Note: the PDK is modified. The flow below ran on IHP SG13G2 with a modified .lib file, in which the cells' delays, pin capacitances and power were randomly rescaled. The results are therefore not those of the original IHP SG13G2. The other PDK files (.lef, .gds, wire RC) are unchanged.

<file path="src/rtl/ram_master_if.sv">
// Bus bundle shared by a burst requester, the ram_master and a single-port RAM.
// Handshake: req is taken only while busy=0; wdata must be valid while wdata_rdy=1 and is taken on that cycle's closing edge; rvalid and done are single-cycle strobes with no back-pressure.
interface ram_master_if #(
    parameter int addr_size = 4,
    parameter int word_size = 8
);
    logic                 req;
    logic                 req_wr;
    logic [addr_size-1:0] req_addr;
    logic [addr_size-1:0] req_len;
    logic [word_size-1:0] wdata;
    logic                 wdata_rdy;
    logic [word_size-1:0] rdata;
    logic                 rvalid;
    logic                 busy;
    logic                 done;
    logic [addr_size-1:0] addr;
    logic [word_size-1:0] data_out;
    logic [word_size-1:0] data_in;
    logic                 wr;
    logic                 cs;

    modport master (
        input  req, req_wr, req_addr, req_len, wdata, data_in,
        output wdata_rdy, rdata, rvalid, busy, done, addr, data_out, wr, cs
    );

    modport slave (
        output req, req_wr, req_addr, req_len, wdata, data_in,
        input  wdata_rdy, rdata, rvalid, busy, done, addr, data_out, wr, cs
    );
endinterface

</file>
<file path="src/rtl/ram_master.sv">
// Burst master for a single-port synchronous-write RAM: each beat is a SETUP/ACCESS pair,
// a burst ends with one DONE cycle, and every output comes straight from a flop.
module ram_master #(
    parameter int addr_size = 4,
    parameter int word_size = 8
) (
    input  logic         clk,
    input  logic         rst_n,
    ram_master_if.master bus,
    output logic [1:0]   state_dbg
);
    typedef enum logic [1:0] {
        IDLE   = 2'd0,
        SETUP  = 2'd1,
        ACCESS = 2'd2,
        DONE   = 2'd3
    } state_t;

    localparam logic [addr_size-1:0] one = addr_size'(1);

    state_t               state_q, state_d;
    logic [addr_size-1:0] addr_q, addr_d;
    logic [addr_size-1:0] cnt_q, cnt_d;
    logic                 wr_flag_q, wr_flag_d;
    logic [word_size-1:0] data_out_q, data_out_d;
    logic [word_size-1:0] rdata_q, rdata_d;
    logic                 cs_q, cs_d;
    logic                 wr_q, wr_d;
    logic                 wdata_rdy_q, wdata_rdy_d;
    logic                 rvalid_q, rvalid_d;
    logic                 busy_q, busy_d;
    logic                 done_q, done_d;

    always_ff @(posedge clk or negedge rst_n) begin
        if (!rst_n) begin
            state_q     <= IDLE;
            addr_q      <= '0;
            cnt_q       <= '0;
            wr_flag_q   <= 1'b0;
            data_out_q  <= '0;
            rdata_q     <= '0;
            cs_q        <= 1'b0;
            wr_q        <= 1'b0;
            wdata_rdy_q <= 1'b0;
            rvalid_q    <= 1'b0;
            busy_q      <= 1'b0;
            done_q      <= 1'b0;
        end else begin
            state_q     <= state_d;
            addr_q      <= addr_d;
            cnt_q       <= cnt_d;
            wr_flag_q   <= wr_flag_d;
            data_out_q  <= data_out_d;
            rdata_q     <= rdata_d;
            cs_q        <= cs_d;
            wr_q        <= wr_d;
            wdata_rdy_q <= wdata_rdy_d;
            rvalid_q    <= rvalid_d;
            busy_q      <= busy_d;
            done_q      <= done_d;
        end
    end

    always_comb begin
        state_d     = state_q;
        addr_d      = addr_q;
        cnt_d       = cnt_q;
        wr_flag_d   = wr_flag_q;
        data_out_d  = data_out_q;
        rdata_d     = rdata_q;
        rvalid_d    = 1'b0;
        cs_d        = 1'b0;
        wr_d        = 1'b0;
        wdata_rdy_d = 1'b0;
        busy_d      = 1'b0;
        done_d      = 1'b0;

        case (state_q)
            IDLE: begin
                if (bus.req) begin
                    state_d   = SETUP;
                    addr_d    = bus.req_addr;
                    cnt_d     = bus.req_len;
                    wr_flag_d = bus.req_wr;
                end
            end
            SETUP: begin
                state_d = ACCESS;
                if (wr_flag_q) data_out_d = bus.wdata;
            end
            ACCESS: begin
                if (!wr_flag_q) begin
                    rdata_d  = bus.data_in;
                    rvalid_d = 1'b1;
                end
                if (cnt_q == '0) begin
                    state_d = DONE;
                end else begin
                    state_d = SETUP;
                    cnt_d   = cnt_q - one;
                    addr_d  = addr_q + one;
                end
            end
            DONE:    state_d = IDLE;
            default: state_d = IDLE;
        endcase

        // Outputs are decoded from the next state so the flops present them during that state.
        case (state_d)
            SETUP: begin
                cs_d        = 1'b1;
                wdata_rdy_d = wr_flag_d;
                busy_d      = 1'b1;
            end
            ACCESS: begin
                cs_d   = 1'b1;
                wr_d   = wr_flag_d;
                busy_d = 1'b1;
            end
            DONE: begin
                done_d = 1'b1;
                busy_d = 1'b1;
            end
            default: begin
                busy_d = 1'b0;
            end
        endcase
    end

    assign bus.addr      = addr_q;
    assign bus.data_out  = data_out_q;
    assign bus.rdata     = rdata_q;
    assign bus.rvalid    = rvalid_q;
    assign bus.cs        = cs_q;
    assign bus.wr        = wr_q;
    assign bus.wdata_rdy = wdata_rdy_q;
    assign bus.busy      = busy_q;
    assign bus.done      = done_q;
    assign state_dbg     = state_q;
endmodule
</file>
<file path="src/flat_wrapper.sv">
// flat-port wrapper written by rule: the top's interface ports become plain ports
module ram_master_flat 
#(
    parameter int addr_size = 4,
    parameter int word_size = 8
)
  (clk, rst_n, state_dbg, bus_req, bus_req_wr, bus_req_addr, bus_req_len, bus_wdata, bus_data_in, bus_wdata_rdy, bus_rdata, bus_rvalid, bus_busy, bus_done, bus_addr, bus_data_out, bus_wr, bus_cs);
  ram_master_if #(.addr_size(addr_size), .word_size(word_size)) bus_i ();
  input  logic clk;
  input  logic rst_n;
  output logic [1:0] state_dbg;
  input wire logic [$bits(bus_i.req)-1:0] bus_req;
  input wire logic [$bits(bus_i.req_wr)-1:0] bus_req_wr;
  input wire logic [$bits(bus_i.req_addr)-1:0] bus_req_addr;
  input wire logic [$bits(bus_i.req_len)-1:0] bus_req_len;
  input wire logic [$bits(bus_i.wdata)-1:0] bus_wdata;
  input wire logic [$bits(bus_i.data_in)-1:0] bus_data_in;
  output wire logic [$bits(bus_i.wdata_rdy)-1:0] bus_wdata_rdy;
  output wire logic [$bits(bus_i.rdata)-1:0] bus_rdata;
  output wire logic [$bits(bus_i.rvalid)-1:0] bus_rvalid;
  output wire logic [$bits(bus_i.busy)-1:0] bus_busy;
  output wire logic [$bits(bus_i.done)-1:0] bus_done;
  output wire logic [$bits(bus_i.addr)-1:0] bus_addr;
  output wire logic [$bits(bus_i.data_out)-1:0] bus_data_out;
  output wire logic [$bits(bus_i.wr)-1:0] bus_wr;
  output wire logic [$bits(bus_i.cs)-1:0] bus_cs;
  assign bus_i.req = bus_req;
  assign bus_i.req_wr = bus_req_wr;
  assign bus_i.req_addr = bus_req_addr;
  assign bus_i.req_len = bus_req_len;
  assign bus_i.wdata = bus_wdata;
  assign bus_i.data_in = bus_data_in;
  assign bus_wdata_rdy = bus_i.wdata_rdy;
  assign bus_rdata = bus_i.rdata;
  assign bus_rvalid = bus_i.rvalid;
  assign bus_busy = bus_i.busy;
  assign bus_done = bus_i.done;
  assign bus_addr = bus_i.addr;
  assign bus_data_out = bus_i.data_out;
  assign bus_wr = bus_i.wr;
  assign bus_cs = bus_i.cs;
  ram_master #(.addr_size(addr_size), .word_size(word_size)) u_core (.clk(clk), .rst_n(rst_n), .bus(bus_i), .state_dbg(state_dbg));
endmodule
</file>
<file path="config.mk">
export PLATFORM = ihp-sg13g2
export DESIGN_NAME = ram_master_flat
export DESIGN_NICKNAME = d
export VERILOG_FILES = /design/src/rtl/ram_master_if.sv /design/src/rtl/ram_master.sv /design/src/flat_wrapper.sv
export SDC_FILE = /design/constraint.sdc
export NUM_CORES = 1
export LEC_CHECK = 0
export BUFFER_PORTS_ARGS = -buffer_cell sg13g2_buf_2
export CAP_MARGIN = 5
export CORE_MARGIN = 25
export CORE_UTILIZATION = 45
export CTS_CLUSTER_SIZE = 5
export DETAILED_ROUTE_END_ITERATION = 6
export LIB_FILES = /design/modified/sg13g2_stdcell_typ_1p20V_25C.lib
export MAX_ROUTING_LAYER = Metal4
export PLACE_DENSITY = 0.76
export REMOVE_ABC_BUFFERS = 1
export SLEW_MARGIN = 5
export SYNTH_ARGS = -nofsm -noshare
export SYNTH_HDL_FRONTEND = slang
export SYNTH_SLANG_ARGS = --single-unit
</file>
<file path="constraint.sdc">
create_clock -name clk -period 4 [get_ports clk]
set_clock_uncertainty 0.05 [all_clocks]
set_input_delay 0.2 -clock clk [delete_from_list [all_inputs] [get_ports clk]]
set_output_delay 0.2 -clock clk [all_outputs]
set_load 0.03 [all_outputs]
</file>
<file path="ihp-sg13g2_excerpts/config.mk">
# From ihp-sg13g2/config.mk (excerpt)
# A value set with ?= is a default, which the design's own settings replace.
export DONT_USE_CELLS += \
sg13g2_lgcp_1 \
sg13g2_sighold \
sg13g2_slgcp_1 \
sg13g2_dfrbp_2
export CORE_MARGIN ?= 17.5
export PLACE_DENSITY ?= 0.65
export MIN_ROUTING_LAYER    ?= Metal2
export MAX_ROUTING_LAYER    ?= Metal5
</file>
<file path="ihp-sg13g2_excerpts/tech.lef">
# From ihp-sg13g2/lef/sg13g2_tech.lef (excerpt)
LAYER Metal2
  TYPE ROUTING ;
  DIRECTION VERTICAL ;
  PITCH 0.48 ;
  WIDTH 0.20 ;
END Metal2
LAYER Metal3
  TYPE ROUTING ;
  DIRECTION HORIZONTAL ;
  PITCH 0.42 ;
  WIDTH 0.20 ;
END Metal3
LAYER Metal4
  TYPE ROUTING ;
  DIRECTION VERTICAL ;
  PITCH 0.48 ;
  WIDTH 0.20 ;
END Metal4
LAYER Metal5
  TYPE ROUTING ;
  DIRECTION HORIZONTAL ;
  PITCH 0.42 ;
  WIDTH 0.20 ;
END Metal5
# From ihp-sg13g2/lef/sg13g2_stdcell.lef (excerpt)
SITE CoreSite
  CLASS CORE ;
  SIZE 0.48 BY 3.78 ;
END CoreSite
</file>
<file path="ihp-sg13g2_excerpts/setRC.tcl">
# From ihp-sg13g2/setRC.tcl (excerpt)
# kohm/um and pF/um, for estimates until the routed wires are extracted.
set_layer_rc -layer Metal2 -resistance 2.53519E-03 -capacitance 1.69121E-04
set_layer_rc -layer Metal3 -resistance 1.54329E-03 -capacitance 1.82832E-04
set_layer_rc -layer Metal4 -resistance 6.31424E-04 -capacitance 1.66454E-04
set_layer_rc -layer Metal5 -resistance 6.84051E-04 -capacitance 8.57431E-05
set_wire_rc -signal -resistance 2.07259E-03 -capacitance 1.73072E-04
set_wire_rc -clock -resistance 2.48603E-03 -capacitance 1.44812E-04
</file>
<file path="ihp-sg13g2_excerpts/modified/cells.lib">
/* modified .lib: these are not the original PDK's values */
/* An excerpt, not the whole library; the values are the modified ones that the flow read. Cells:
   for some kinds of gate, the type with the most total area after synthesis of run 1. Some cells of
   the worst setup path after synthesis of run 1 are included. Some of that path's arcs have their
   delay table, with only the index points near the path's slews and loads. Where several tables fit
   an arc's edges, the slowest sets its delay; tables that set no delay on this path are left out.
   The other tables are samples, cut to their first index points. Everything else is left out. */
/* /design/modified/sg13g2_stdcell_typ_1p20V_25C.lib (modified) */
library (sg13g2_stdcell_typ_1p20V_25C) {
  delay_model : table_lookup;
  capacitive_load_unit (1,pf);
  leakage_power_unit : "1pW";
  time_unit : "1ns";
  voltage_unit : "1V";
  nom_voltage : 1.2;
  power_lut_template (POWER_7x7ds1) {
    variable_1 : input_transition_time;
    variable_2 : total_output_net_capacitance;
  }
  lu_table_template (TIMING_DELAY_7x7ds1) {
    variable_1 : input_net_transition;
    variable_2 : total_output_net_capacitance;
  }
  power_lut_template (passive_POWER_7x1ds1) {
    variable_1 : input_transition_time;
  }
  cell (sg13g2_a22oi_1) {
    area : 10.8486;
    cell_leakage_power : 304.114;
    pin (Y) {
      direction : "output";
      function : "!((A1*A2)+(B1*B2))";
      timing () {
        related_pin : "A1";
        timing_sense : negative_unate;
        timing_type : combinational;
        when : "(A2 * B1)";
        cell_rise (TIMING_DELAY_7x7ds1) {
          index_1 ("0.0186, 0.0966");
          index_2 ("0.001, 0.0234");
          values ( \
            "0.0513715, 0.176272", \
            "0.0779266, 0.207913" \
          );
        }
      }
    }
    pin (A1) {
      direction : "input";
      capacitance : 0.00270014;
    }
    pin (A2) {
      direction : "input";
      capacitance : 0.00269325;
    }
    pin (B1) {
      direction : "input";
      capacitance : 0.00264295;
    }
    pin (B2) {
      direction : "input";
      capacitance : 0.00262339;
    }
  }
  cell (sg13g2_and2_1) {
    area : 9.072;
    cell_leakage_power : 210.543;
    pin (X) {
      direction : "output";
      function : "(A*B)";
      timing () {
        related_pin : "B";
        timing_sense : positive_unate;
        timing_type : combinational;
        cell_fall (TIMING_DELAY_7x7ds1) {
          index_1 ("0.0186, 0.0966");
          index_2 ("0.001, 0.0234, 0.039");
          values ( \
            "0.0626737, 0.120324, 0.156078", \
            "0.0993132, 0.158117, 0.194018" \
          );
        }
      }
    }
    pin (A) {
      direction : "input";
      capacitance : 0.0021866;
    }
    pin (B) {
      direction : "input";
      capacitance : 0.00218106;
    }
  }
  cell (sg13g2_buf_4) {
    area : 14.5152;
    cell_leakage_power : 755.673;
    pin (X) {
      direction : "output";
      function : "A";
      timing () {
        related_pin : "A";
        timing_sense : positive_unate;
        timing_type : combinational;
        cell_fall (TIMING_DELAY_7x7ds1) {
          index_1 ("0.0186, 0.0966");
          index_2 ("0.001, 0.0936, 0.156");
          values ( \
            "0.0693135, 0.140577, 0.179885", \
            "0.110828, 0.183211, 0.222694" \
          );
        }
      }
    }
    pin (A) {
      direction : "input";
      capacitance : 0.00359109;
    }
  }
  cell (sg13g2_dfrbpq_1) {
    area : 48.9888;
    cell_leakage_power : 1174.19;
    pin (Q) {
      direction : "output";
      function : "IQ";
      timing () {
        related_pin : "CLK";
        timing_sense : non_unate;
        timing_type : rising_edge;
        cell_rise (TIMING_DELAY_7x7ds1) {
          index_1 ("0.0186, 0.0966");
          index_2 ("0.039, 0.0648, 0.108");
          values ( \
            "0.429093, 0.545522, 0.73918", \
            "0.491077, 0.606927, 0.800713" \
          );
        }
      }
    }
    pin (CLK) {
      direction : "input";
      capacitance : 0.0026312;
      internal_power () {
        rise_power (passive_POWER_7x1ds1) {
          index_1 ("0.0186, 0.0966, 0.174");
          values ( \
            "0.0113782, 0.0109803, 0.0110075" \
          );
        }
      }
    }
    pin (D) {
      direction : "input";
      capacitance : 0.00134864;
    }
    pin (RESET_B) {
      direction : "input";
      capacitance : 0.00483233;
    }
    ff (IQ,IQN) {
      clear : "RESET_B'";
      clocked_on : "CLK";
      next_state : "D";
    }
  }
  cell (sg13g2_inv_1) {
    area : 5.4432;
    cell_leakage_power : 143.647;
    pin (Y) {
      direction : "output";
      function : "!(A)";
      timing () {
        related_pin : "A";
        timing_sense : negative_unate;
        timing_type : combinational;
        cell_rise (TIMING_DELAY_7x7ds1) {
          index_1 ("0.0186, 0.0966");
          index_2 ("0.001, 0.0234, 0.039");
          values ( \
            "0.0195365, 0.0806521, 0.12173", \
            "0.0378417, 0.12101, 0.163725" \
          );
        }
      }
    }
    pin (A) {
      direction : "input";
      capacitance : 0.00255203;
    }
  }
  cell (sg13g2_mux2_1) {
    area : 18.144;
    cell_leakage_power : 482.824;
    pin (X) {
      direction : "output";
      function : "(!S*A0)+(S*A1)";
      timing () {
        related_pin : "A0";
        timing_sense : positive_unate;
        timing_type : combinational;
        cell_rise (TIMING_DELAY_7x7ds1) {
          index_1 ("0.0186, 0.0966, 0.174");
          index_2 ("0.001, 0.0234");
          values ( \
            "0.0707639, 0.134018", \
            "0.102573, 0.166126", \
            "0.12422, 0.188572" \
          );
        }
      }
      internal_power () {
        related_pin : "S";
        rise_power (POWER_7x7ds1) {
          index_1 ("0.0186, 0.0966");
          index_2 ("0.001, 0.0234, 0.039");
          values ( \
            "0.00789679, 0.00822791, 0.00825184", \
            "0.00781732, 0.00813166, 0.00818246" \
          );
        }
      }
    }
    pin (A0) {
      direction : "input";
      capacitance : 0.00269713;
    }
    pin (A1) {
      direction : "input";
      capacitance : 0.00279807;
    }
    pin (S) {
      direction : "input";
      capacitance : 0.0048988;
    }
  }
  cell (sg13g2_nand3_1) {
    area : 9.072;
    cell_leakage_power : 163.907;
    pin (Y) {
      direction : "output";
      function : "!(A*B*C)";
    }
    pin (A) {
      direction : "input";
      capacitance : 0.00276458;
    }
    pin (B) {
      direction : "input";
      capacitance : 0.00288911;
    }
    pin (C) {
      direction : "input";
      capacitance : 0.00286;
    }
  }
  cell (sg13g2_nand3b_1) {
    area : 12.7008;
    pin (Y) {
      direction : "output";
      function : "!(!A_N*B*C)";
      timing () {
        related_pin : "C";
        timing_sense : negative_unate;
        timing_type : combinational;
        cell_fall (TIMING_DELAY_7x7ds1) {
          index_1 ("0.0186, 0.0966");
          index_2 ("0.001, 0.0234, 0.039");
          values ( \
            "0.0554159, 0.180606, 0.266364", \
            "0.078404, 0.208795, 0.295013" \
          );
        }
      }
    }
    pin (A_N) {
      direction : "input";
      capacitance : 0.00213366;
    }
    pin (B) {
      direction : "input";
      capacitance : 0.00285417;
    }
    pin (C) {
      direction : "input";
      capacitance : 0.00287025;
    }
  }
  cell (sg13g2_nor2_1) {
    area : 7.2576;
    cell_leakage_power : 179.115;
    pin (Y) {
      direction : "output";
      function : "!(A+B)";
    }
    pin (A) {
      direction : "input";
      capacitance : 0.00234132;
    }
    pin (B) {
      direction : "input";
      capacitance : 0.00224768;
    }
  }
  cell (sg13g2_nor2b_2) {
    area : 12.7008;
    pin (Y) {
      direction : "output";
      function : "!(A+!B_N)";
      timing () {
        related_pin : "B_N";
        timing_sense : positive_unate;
        timing_type : combinational;
        cell_rise (TIMING_DELAY_7x7ds1) {
          index_1 ("0.174, 0.3294, 0.6408, 1.263");
          index_2 ("0.001, 0.0468");
          values ( \
            "0.229765, 0.450629", \
            "0.289812, 0.513266", \
            "0.372896, 0.603643", \
            "0.484944, 0.731869" \
          );
        }
      }
    }
    pin (A) {
      direction : "input";
      capacitance : 0.00436717;
    }
    pin (B_N) {
      direction : "input";
      capacitance : 0.00206396;
    }
  }
  cell (sg13g2_o21ai_1) {
    area : 9.072;
    cell_leakage_power : 197.558;
    pin (Y) {
      direction : "output";
      function : "!((A1+A2)*B1)";
      timing () {
        related_pin : "A1";
        timing_sense : negative_unate;
        timing_type : combinational;
        cell_rise (TIMING_DELAY_7x7ds1) {
          index_1 ("0.0186, 0.0966");
          index_2 ("0.001, 0.0234");
          values ( \
            "0.0748625, 0.250462", \
            "0.10679, 0.286756" \
          );
        }
      }
      internal_power () {
        related_pin : "B1";
        rise_power (POWER_7x7ds1) {
          index_1 ("0.0186, 0.0966");
          index_2 ("0.001, 0.0234");
          values ( \
            "0.00191602, 0.00249704", \
            "0.0017425, 0.00223001" \
          );
        }
      }
    }
    pin (A1) {
      direction : "input";
      capacitance : 0.00313554;
    }
    pin (A2) {
      direction : "input";
      capacitance : 0.00310676;
    }
    pin (B1) {
      direction : "input";
      capacitance : 0.00298496;
    }
  }
  cell (sg13g2_or2_1) {
    area : 9.072;
    cell_leakage_power : 164.3;
    pin (X) {
      direction : "output";
      function : "(A+B)";
      timing () {
        related_pin : "A";
        timing_sense : positive_unate;
        timing_type : combinational;
        cell_rise (TIMING_DELAY_7x7ds1) {
          index_1 ("0.0186, 0.0966, 0.174");
          index_2 ("0.001, 0.0234");
          values ( \
            "0.0682037, 0.148033", \
            "0.113172, 0.193634", \
            "0.142171, 0.223685" \
          );
        }
      }
    }
    pin (A) {
      direction : "input";
      capacitance : 0.00199969;
    }
    pin (B) {
      direction : "input";
      capacitance : 0.00186067;
    }
  }
}
</file>
Results with the modified .lib:
# Use of the excerpt's cells after synthesis of run 1
synth_cell_usage:
  columns: ["cell_type", "count", "total_area_um2"]
  rows:
  - ["dfrbpq_1", 33, 1616.6]
  - ["mux2_1", 17, 308.4]
  - ["o21ai_1", 9, 81.6]
  - ["nand3_1", 8, 72.6]
  - ["a22oi_1", 6, 65.1]
  - ["inv_1", 8, 43.5]
  - ["nor2_1", 6, 43.5]
  - ["and2_1", 4, 36.3]
  - ["buf_4", 2, 29.0]
  - ["nand3b_1", 2, 25.4]
  - ["or2_1", 2, 18.1]
  - ["nor2b_2", 1, 12.7]
  - ["other types (9)", 24, 221.4]
  - ["all cells", 122, 2574.4]

# Slew, load and delay along the worst setup path after synthesis of run 1
# No wires, ideal clock.
synth_launch:
  path_kind: "register to register"
  launch_clk_at_ns: 0.0000
synth_arcs:
  columns: ["cell_type", "pins", "edge_in_out", "in_slew_ns", "output_load_pF", "cell_delay_ns"]
  rows:
  - ["dfrbpq_1", "CLK->Q", "rise->rise", 0.0000, 0.0490, 0.4597]
  - ["nor2b_2", "B_N->Y", "rise->rise", 0.3335, 0.0084, 0.3272]
  - ["buf_8", "A->X", "rise->rise", 0.1442, 0.0258, 0.1319]
  - ["nand3b_1", "C->Y", "rise->fall", 0.0357, 0.0034, 0.0742]
  - ["buf_4", "A->X", "fall->fall", 0.0640, 0.0241, 0.1114]
  - ["and2_1", "B->X", "fall->fall", 0.0383, 0.0034, 0.0782]
  - ["buf_4", "A->X", "fall->fall", 0.0234, 0.0155, 0.0830]
  - ["a22oi_1", "A1->Y", "fall->rise", 0.0301, 0.0013, 0.0572]
synth_capture:
  arrival_time_ns: 1.3228
  t_required_ns: 3.7450
  path_slack_ns: 2.4221

Results with the modified .lib:
==> impl_metrics.yaml, run 1 <==
synthesis:
  yosys.area_share.simple_pct: 12.9
  yosysTopAreaCell: "dfrbpq_1"
  synth-xor-area-share_pct: 0
  synth.distinct_cells: 21
  yosysWarningCount: 1
  synth_top_area_share_pct: 62.8
  synth_compound_gate_area_share_pct: 7.11
  synthMuxAreaShare_pct: 12.0
  syn_area_sq_um: 2570
  syn_area_per_cell_sq_um: 21.1
  synth.ff_latch_count: 33
  yosys-top-cells-area: "dfrbpq_1 63%, mux2_1 12%, o21ai_1 3.2%"
  synth_comb_area_leader: "simple AND/OR/NAND/NOR gates"
  yosysSeqAreaShare_pct: 62.8
  syn_inst: 122
timing:
  rsz0062_at_grt: "no"
  fin_crit_ns: 1.43
  tightest_slew_ns: 0.243
  fmax_mhz: 699
  slew_headroom_pct: 90.3
  min_period_over_period_pct: 35.7
  drv_fanout: 0
  setup-violations-final: 0
  hold_violations: 0
  fin_tns_setup_ns: 0
  finalMaxSlewViolations: 0
floorplanning:
  io_pins: 56
  die_w_um: 126
  die_area_sq_um: 15800
  taps: 0
  rows: 19
  start_util_pct: 47.9
  core_area_sq_um: 5380
  die_h_um: 126
worst_setup_path:
  path_class: "reg -> reg"
  cp_cell_sequence: "nand2b_1 -> nor2_1 -> buf_1 -> mux2_1"
  cp-end-kind: "register"
  startpoint_type: "register"
  critPathSlowestCell: "dfrbpq_1"
  required_ns: 4.01
  cp_max_fo: 7
  max_stage_delay_ns: 0.34
  crit_arrival_ns: 1.44
clock_tree:
  cts_num_sinks: 33
  cts_tree: "built"
  cts_max_path_buffers: 2
  cts_hold_buffers: 0
  clk_pin_slew_ns: 0.04
  root_buffer: "buf_4"
  htree_levels: 3
  cts_resized: 0
  cts_setup_buffers: 0
  clk_latency_ns: 0.25
  cts_buffers: 9
drt:
  drc: 0
  ant_nets: 0
  dr.pass1.iters: 2
  first_iter_violations: 57
  wirelength_um: 5500
  wl_per_cell_um: 27.8
  num_vias: 1068
  vias_per_cell: 5.39
power_and_ir_drop:
  total_power_mw: 1.33
  powerDensity_nw_per_um2: 408
  p_leak_nw: 238
  worst_ir_drop_vdd_mv: 2.52
grt:
  grt_pass1_wl_um: 8270
  grt.total_usage_pct: 6.98
  grt_pass1_vias: 1202
  grt_overflow: 0
  grt_antenna_before_repair: 0
  grt_max_degree: 9
place:
  placed_cells_incl_taps: 182
  dp_hpwl_um: 4470
  placed_area_sq_um: 3080
  finalWeightedCongestion: 0.712
  port_buffers: 55
final_layout:
  area_growth_syn_to_layout_pct: 26.1
  drive_above_1_share_pct: 33.8
  diodes: 0
  nNetsFinal: 221
  final_cells: 198
  stdcell_area_sq_um: 3250
run_status:
  status: "completed"
job:
  maxCapViolations: 0
hold_path:
  min_path_type: "in -> reg"
==> layer usage <==
metal	up-vias	routed length [um]	track usage (%)
Metal5	-	0	-
Metal4	0	19	0
Metal3	6	2600	8.42
Metal2	468	2890	12.1
Metal1	594	-	-
==> placed cells by master (no fill, tap or decap) <==
cell type and count:
and2_1 4, inv_1 15, nand2b_1 5, a22oi_1 6
inv_2 1, mux2_1 17, buf_1 12, or2_1 2
dfrbpq_1 33, o21ai_1 9, nor3_1 2, buf_4 9
nand3_1 8, a21oi_1 4, nor3_2 1, nand2_1 6
nor2_1 6, buf_2 55, nor2b_2 1, nand3b_1 2
==> cell type report <==
| class | count | area, sq um |
|---|---|---|
| Sequential cell | 33 | 1620 |
| Timing Repair Buffer | 67 | 586 |
| Clock buffer | 9 | 131 |
| Fill cell | 275 | 2130 |
| Multi-Input combinational cell | 73 | 824 |
| Clock inverter | 7 | 38.1 |
| Inverter | 9 | 50.8 |
==> synthesized netlist by cell type (all sizes together) <==
cell    count
dfrbpq     33
mux2       17
inv         9
o21ai       9
nand3       8
buf         7
a22oi       6
nand2       6
nor2        6
nand2b      5
a21oi       4
and2        4
nor3        3
nand3b      2
or2         2
nor2b       1
==> cell families after synthesis <==
family | Yosys count
compound gates | 19
buf+inv | 16
flops | 33
mux | 17
simple gates | 37
==> through the flow <==
step | hold WS, ns | utilization (%) | setup WS (ns)
floorplan | 0.269 | - | 2.18
global placement | 0.346 | 57.2 | 2.67
detailed placement | 0.353 | 57.2 | 2.57
CTS | 0.0826 | 60.4 | 2.56
global route | 0.0686 | 60.4 | 2.44
finish | 0.0878 | 60.4 | 2.57
==> registers in the layout, indices dropped and copies added (netlist names) <==
register,flops
u_core.bus.addr,4
u_core.bus.busy,1
u_core.bus.cs,1
u_core.bus.data_out,8
u_core.bus.done,1
u_core.bus.rdata,8
u_core.bus.rvalid,1
u_core.bus.wdata_rdy,1
u_core.bus.wr,1
u_core.cnt_q,4
u_core.state_dbg,2
u_core.wr_flag_q,1
==> worst max-delay path, delay by kind of cell (launching register included) <==
kind	cells	cell delay, ns
muxes	1	0.19
DFF	1	0.34
buffers and inverters	1	0.25
and+or+nand+nor	2	0.41
==> worst paths after layout <==
check	start	endpoint	slack, ns	depth (start not counted)
min in group asynchronous	rst_n	u_core.state_dbg[1]	0.26	1
setup reg to reg	u_core.state_dbg[1]	u_core.bus.rdata[1]	2.57	4
setup / recovery	u_core.state_dbg[1]	u_core.bus.rdata[1]	2.57	4
max in group asynchronous	rst_n	u_core.bus.rdata[4]	3.04	3
hold reg to reg	u_core.bus.addr[3]	u_core.bus.addr[3]	0.40	2
hold / removal	bus_req_len[3]	u_core.cnt_q[3]	0.09	3
==> where the power goes <==
group          switching [mW]  total [mW]  internal [mW]
Combinational           0.270       0.441          0.171
Clock                  0.0759       0.153         0.0770
Sequential             0.0537       0.732          0.678
(Power assumes the default switching activity.)
==> run 2, diff against run 1 <==
--- a/config.mk
+++ b/config.mk
@@ -13,7 +13,7 @@
 export DETAILED_ROUTE_END_ITERATION = 6
 export LIB_FILES = /design/modified/sg13g2_stdcell_typ_1p20V_25C.lib
 export MAX_ROUTING_LAYER = Metal4
-export PLACE_DENSITY = 0.76
+export PLACE_DENSITY = 0.79
 export REMOVE_ABC_BUFFERS = 1
 export SLEW_MARGIN = 5
 export SYNTH_ARGS = -nofsm -noshare
==> constraint.sdc (replaced) <==
create_clock -name clk -period 1.3 [get_ports clk]
set_clock_uncertainty 0.05 [all_clocks]
set_input_delay 0.065 -clock clk [delete_from_list [all_inputs] [get_ports clk]]
set_output_delay 0.065 -clock clk [all_outputs]
set_load 0.03 [all_outputs]
Results with the modified .lib:
==> impl_metrics.yaml, run 2 (same netlist as run 1, synthesis figures left out) <==
run_status:
  status: "completed"
clock_tree:
  clk_pin_slew_ns: 0.05
  cts_max_path_buffers: 2
  clk_latency_ns: 0.25
  cts_tree: "built"
  root_buffer: "buf_4"
  cts_num_sinks: 33
  htree_levels: 3
  cts_buffers: 9
drt:
  drc: 0
  wirelength_um: 6110
  dr.pass1.iters: 4
  first_iter_violations: 87
  wl_per_cell_um: 27.4
  vias_per_cell: 5.43
  ant_nets: 0
  num_vias: 1210
grt:
  use_metal3_pct: 8.05
  grt.total_usage_pct: 7.38
  grt_max_degree: 9
  top_usage_layer: "Metal2"
  grt_antenna_before_repair: 0
  grt_pass1_vias: 1240
  grt_pass1_wl_um: 8890
  grt_overflow: 0
  use_metal2_pct: 13.9
  gr-usage-metal4_pct: 0
timing:
  rsz0062_at_grt: "yes"
  setup-violations-final: 0
  fin_crit_ns: 1.23
  worst_slack_ns: 0.0661
  drv_fanout: 0
  hold_violations: 0
  slew_headroom_pct: 90.8
  min_period_over_period_pct: 94.9
  fmax_mhz: 810
  tightest_slew_ns: 0.231
  finalMaxSlewViolations: 0
worst_setup_path:
  required_ns: 1.29
  max_stage_delay_ns: 0.34
  startpoint_type: "register"
  cp_max_fo: 8
  cp-end-kind: "register"
  cp_cell_sequence: "nor2b_2 -> buf_4 -> and2_1 -> a22oi_1 -> o21ai_1"
  critPathSlowestCell: "dfrbpq_2"
  path_class: "reg -> reg"
  crit_arrival_ns: 1.23
power_and_ir_drop:
  p_leak_nw: 223
  powerDensity_nw_per_um2: 1150
  worst_ir_drop_vdd_mv: 5.02
final_layout:
  layout_commonest_cell: "buf_2"
  drive_above_1_share_pct: 34.1
  diodes: 0
  mostFrequentLayoutCells: "58 x buf_2, 31 x dfrbpq_1, 20 x dlygate4sd3_1"
  nNetsFinal: 246
  area_growth_syn_to_layout_pct: 41.2
  final_cells: 223
place:
  finalWeightedCongestion: 0.717
  placed_cells_incl_taps: 186
  port_buffers: 55
  pre_cts_slack_ns: 0.0137
  dp_hpwl_um: 4400
floorplanning:
  die_area_sq_um: 15800
  taps: 0
  core_area_sq_um: 5380
  die_w_um: 126
  die_h_um: 126
  rows: 19
  start_util_pct: 47.9
  io_pins: 56
job:
  maxCapViolations: 0
hold_path:
  min_path_type: "in -> reg"
run 2: cell types whose count changed in the layout (fill, tap and decap cells not counted), moves of 2 or more:
cell,before,now
dlygate4sd3_1,0,20
buf_2,55,58
buf_4,9,11
dfrbpq_1,33,31
dfrbpq_2,0,2
run 2: routing by layer:
metal | wire length (um) | vias up
Metal1 | - | 640
Metal2 | 3430 | 560
Metal3 | 2630 | 10
Metal4 | 44 | 0
Metal5 | 0 | -
run 2: metrics by stage:
stage | setup TNS (ns) | instance area, sq um | total power, mW | hold WS (ns) | utilization, %
2_1_floorplan | -7.23 | 2490 | 3.12 | 0.134 | -
3_3_place_gp | 0 | 3110 | 3.61 | 0.211 | 57.8
3_5_place_dp | 0 | 3110 | 3.65 | 0.213 | 57.8
4_1_cts | 0 | 3610 | 4.18 | 0.0000626 | 67.0
5_1_grt | -0.0626 | 3640 | 4.41 | 0.0318 | 67.6
6_report | 0 | 3640 | 4.19 | 0.0172 | 67.6
run 2: critical path, delay by kind of cell (launching register included):
family	cells	cell delay, ns
DFF	1	0.34
AOI/OAI and AO/OA	2	0.15
buffers and inverters	1	0.17
and+or+nand+nor	2	0.33
run 2: final timing paths:
kind / startpoint / to / slack [ns] / depth (start not counted)
max: u_core.state_dbg[1] / u_core.cnt_q[2] / 0.07 / 5
min: bus_req_len[1] / u_core.cnt_q[1] / 0.02 / 3
max reg2reg: u_core.state_dbg[1] / u_core.cnt_q[2] / 0.07 / 5
min reg2reg: u_core.bus.addr[3] / u_core.bus.addr[3] / 0.39 / 2
max in group asynchronous: rst_n / u_core.bus.data_out[0] / 0.78 / 2
min in group asynchronous: rst_n / u_core.bus.addr[2] / 0.07 / 1
run 2: report_power, final:
part	switching (mW)	internal [mW]
clock	0.240	0.237
sequential	0.163	2.09
combinational	0.868	0.590
total	1.27	2.92
run 2: repair_timing:
| action | in CTS | in global routing |
|---|---|---|
| pin swaps | 0 | 1 |
| gates resized for setup | 1 | 9 |
| hold buffers | 20 | 0 |
| endpoints found under the setup margin | 1 | 19 |
| setup buffers | 0 | 1 |
| hold endpoints to repair | 20 | 0 |
run 2: layout make-up:
cell class | instances | area (sq um)
Timing Repair Buffer | 92 | 969
Multi-Input combinational cell | 73 | 827
Inverter | 9 | 50.8
Fill cell | 262 | 1740
Clock buffer | 9 | 131
Sequential cell | 33 | 1620
Clock inverter | 7 | 38.1
==> run 3, diff against run 2 <==
--- a/config.mk
+++ b/config.mk
@@ -5,15 +5,15 @@
 export SDC_FILE = /design/constraint.sdc
 export NUM_CORES = 1
 export LEC_CHECK = 0
+export ABC_CLOCK_PERIOD_IN_PS = 1300
 export BUFFER_PORTS_ARGS = -buffer_cell sg13g2_buf_2
 export CAP_MARGIN = 5
 export CORE_MARGIN = 25
-export CORE_UTILIZATION = 45
+export CORE_UTILIZATION = 34
 export CTS_CLUSTER_SIZE = 5
 export DETAILED_ROUTE_END_ITERATION = 6
 export LIB_FILES = /design/modified/sg13g2_stdcell_typ_1p20V_25C.lib
 export MAX_ROUTING_LAYER = Metal4
-export PLACE_DENSITY = 0.79
 export REMOVE_ABC_BUFFERS = 1
 export SLEW_MARGIN = 5
 export SYNTH_ARGS = -nofsm -noshare
Results with the modified .lib:
==> impl_metrics.yaml, run 3 (same netlist as run 1, synthesis figures left out) <==
clock_tree:
  clk_pin_slew_ns: 0.05
  cts_max_path_buffers: 2
  root_buffer: "buf_4"
  cts_tree: "built"
  clk_latency_ns: 0.24
  htree_levels: 3
  cts_num_sinks: 33
  cts_buffers: 9
power_and_ir_drop:
  worst_ir_drop_vdd_mv: 8.10
  powerDensity_nw_per_um2: 1150
  p_leak_nw: 371
grt:
  grt_max_degree: 9
  grt_antenna_before_repair: 0
  grt.total_usage_pct: 6.07
  grt_pass1_vias: 1335
  grt_overflow: 0
  grt_pass1_wl_um: 9070
timing:
  worst_slack_ns: 0.0620
  drv_fanout: 0
  rsz0062_at_grt: "yes"
  slew_headroom_pct: 91.2
  min_period_over_period_pct: 95.2
  hold_ws_ns: 0.00395
  fin_crit_ns: 1.24
  tightest_slew_ns: 0.220
  hold_violations: 0
  fin_tns_setup_ns: 0
  setup-violations-final: 0
  fmax_mhz: 808
  finalMaxSlewViolations: 0
worst_setup_path:
  cp_max_fo: 8
  path_class: "reg -> reg"
  path_delay_family: "simple AND/OR/NAND/NOR gates"
  worstRegToRegCells: 5
  crit_arrival_ns: 1.24
  cp-end-kind: "register"
  max_stage_delay_ns: 0.32
  cp_cell_sequence: "nor3_2 -> nand3b_1 -> buf_4 -> nand2_1 -> o21ai_1"
  path_buf_inv: 1
  startpoint_type: "register"
  rr_endpoint: "u_core.cnt_q[1]"
  required_ns: 1.30
  rrSetupSlack_ns: 0.06
  critPathSlowestCell: "dfrbpq_1"
  r2r-start: "u_core.cnt_q[0]"
place:
  pre_cts_slack_ns: -0.00290
  finalWeightedCongestion: 0.691
  port_buffers: 55
  dp_hpwl_um: 4550
final_layout:
  diodes: 0
  mostFrequentLayoutCells: "60 x buf_2, 32 x dfrbpq_1, 19 x dlygate4sd3_1"
  layout_commonest_cell: "buf_2"
  area_growth_syn_to_layout_pct: 41.0
  nFillCells: 409
  nNetsFinal: 247
  drive_above_1_share_pct: 33.9
hold_path:
  min_path_type: "in -> reg"
  min_from: "bus_req_addr[0]"
  hold_path_end: "u_core.bus.addr[0]"
  min_delay_path_depth: 3
floorplanning:
  die_area_sq_um: 18800
  rows: 22
  die_w_um: 137
  die_h_um: 137
  start_util_pct: 35.8
  io_pins: 56
  taps: 0
  core_area_sq_um: 7190
drt:
  first_iter_violations: 79
  wirelength_um: 6000
  ant_nets: 0
  drc: 0
  vias_per_cell: 5.35
  wl_per_cell_um: 26.8
  num_vias: 1198
  dr.pass1.iters: 4
run_status:
  status: "completed"
job:
  maxCapViolations: 0
run 3: power by group:
part / internal [mW] / switching, mW
clock network: 0.237 / 0.243
registers: 2.09 / 0.162
logic: 0.585 / 0.863
total: 2.91 / 1.27
run 3: per-stage QoR:
step | total power [mW] | util [%] | instance area (sq um) | std cells
finish | 4.18 | 50.5 | 3630 | 224
detailed placement | 3.66 | 43.3 | 3110 | 186
CTS | 4.18 | 50.0 | 3590 | 221
floorplan | 3.12 | - | 2490 | 115
global route | 4.41 | 50.5 | 3630 | 224
global placement | 3.61 | 43.3 | 3110 | 186
run 3: worst min-delay path: cells and delay by family:
family	cells	cell delay [ns]
buffers and inverters	1	0.07
AOI/OAI and AO/OA	2	0.11
run 3: area by class of cell:
cell class,count,area (sq um),share of cell area (%)
clock buffer,9,131,3.60
clock inverter,7,38.1,1.05
inverter,9,50.8,1.40
multi-input combinational,73,829,22.8
sequential,33,1620,44.6
timing repair buffer,93,963,26.5
run 3: how the worst max path moves through the flow:
stage | startpoint | to | slack, ns | cells past startpoint
final | u_core.cnt_q[0] | u_core.cnt_q[1] | 0.06 | 5
after global routing | u_core.cnt_q[0] | u_core.bus.addr[2] | -0.03 | 4
after CTS | u_core.state_dbg[1] | u_core.bus.addr[2] | 0.004 | 6
after detailed placement | u_core.state_dbg[1] | u_core.cnt_q[1] | -0.003 | 5
after global placement | u_core.state_dbg[1] | u_core.cnt_q[2] | 0.05 | 5
after floorplan | u_core.state_dbg[1] | u_core.bus.rvalid | -0.52 | 2
run 3: what timing repair did:
action | in CTS | in global routing
cloned | 0 | 0
pin swaps | 0 | 1
endpoints found under the setup margin | 4 | 18
gates resized for setup | 3 | 6
hold buffers | 19 | 0
hold endpoints to repair | 19 | 0
setup buffers | 0 | 3
run 3: per-layer routing:
| layer | part of all wire (%) | vias up | global-route usage [%] | wire, um |
|---|---|---|---|---|
| Metal1 | - | 642 | - | - |
| Metal2 | 54 | 550 | 10.9 | 3230 |
| Metal3 | 46 | 6 | 7.04 | 2740 |
| Metal4 | 0.40 | 0 | 0 | 24 |
| Metal5 | 0 | - | - | 0 |
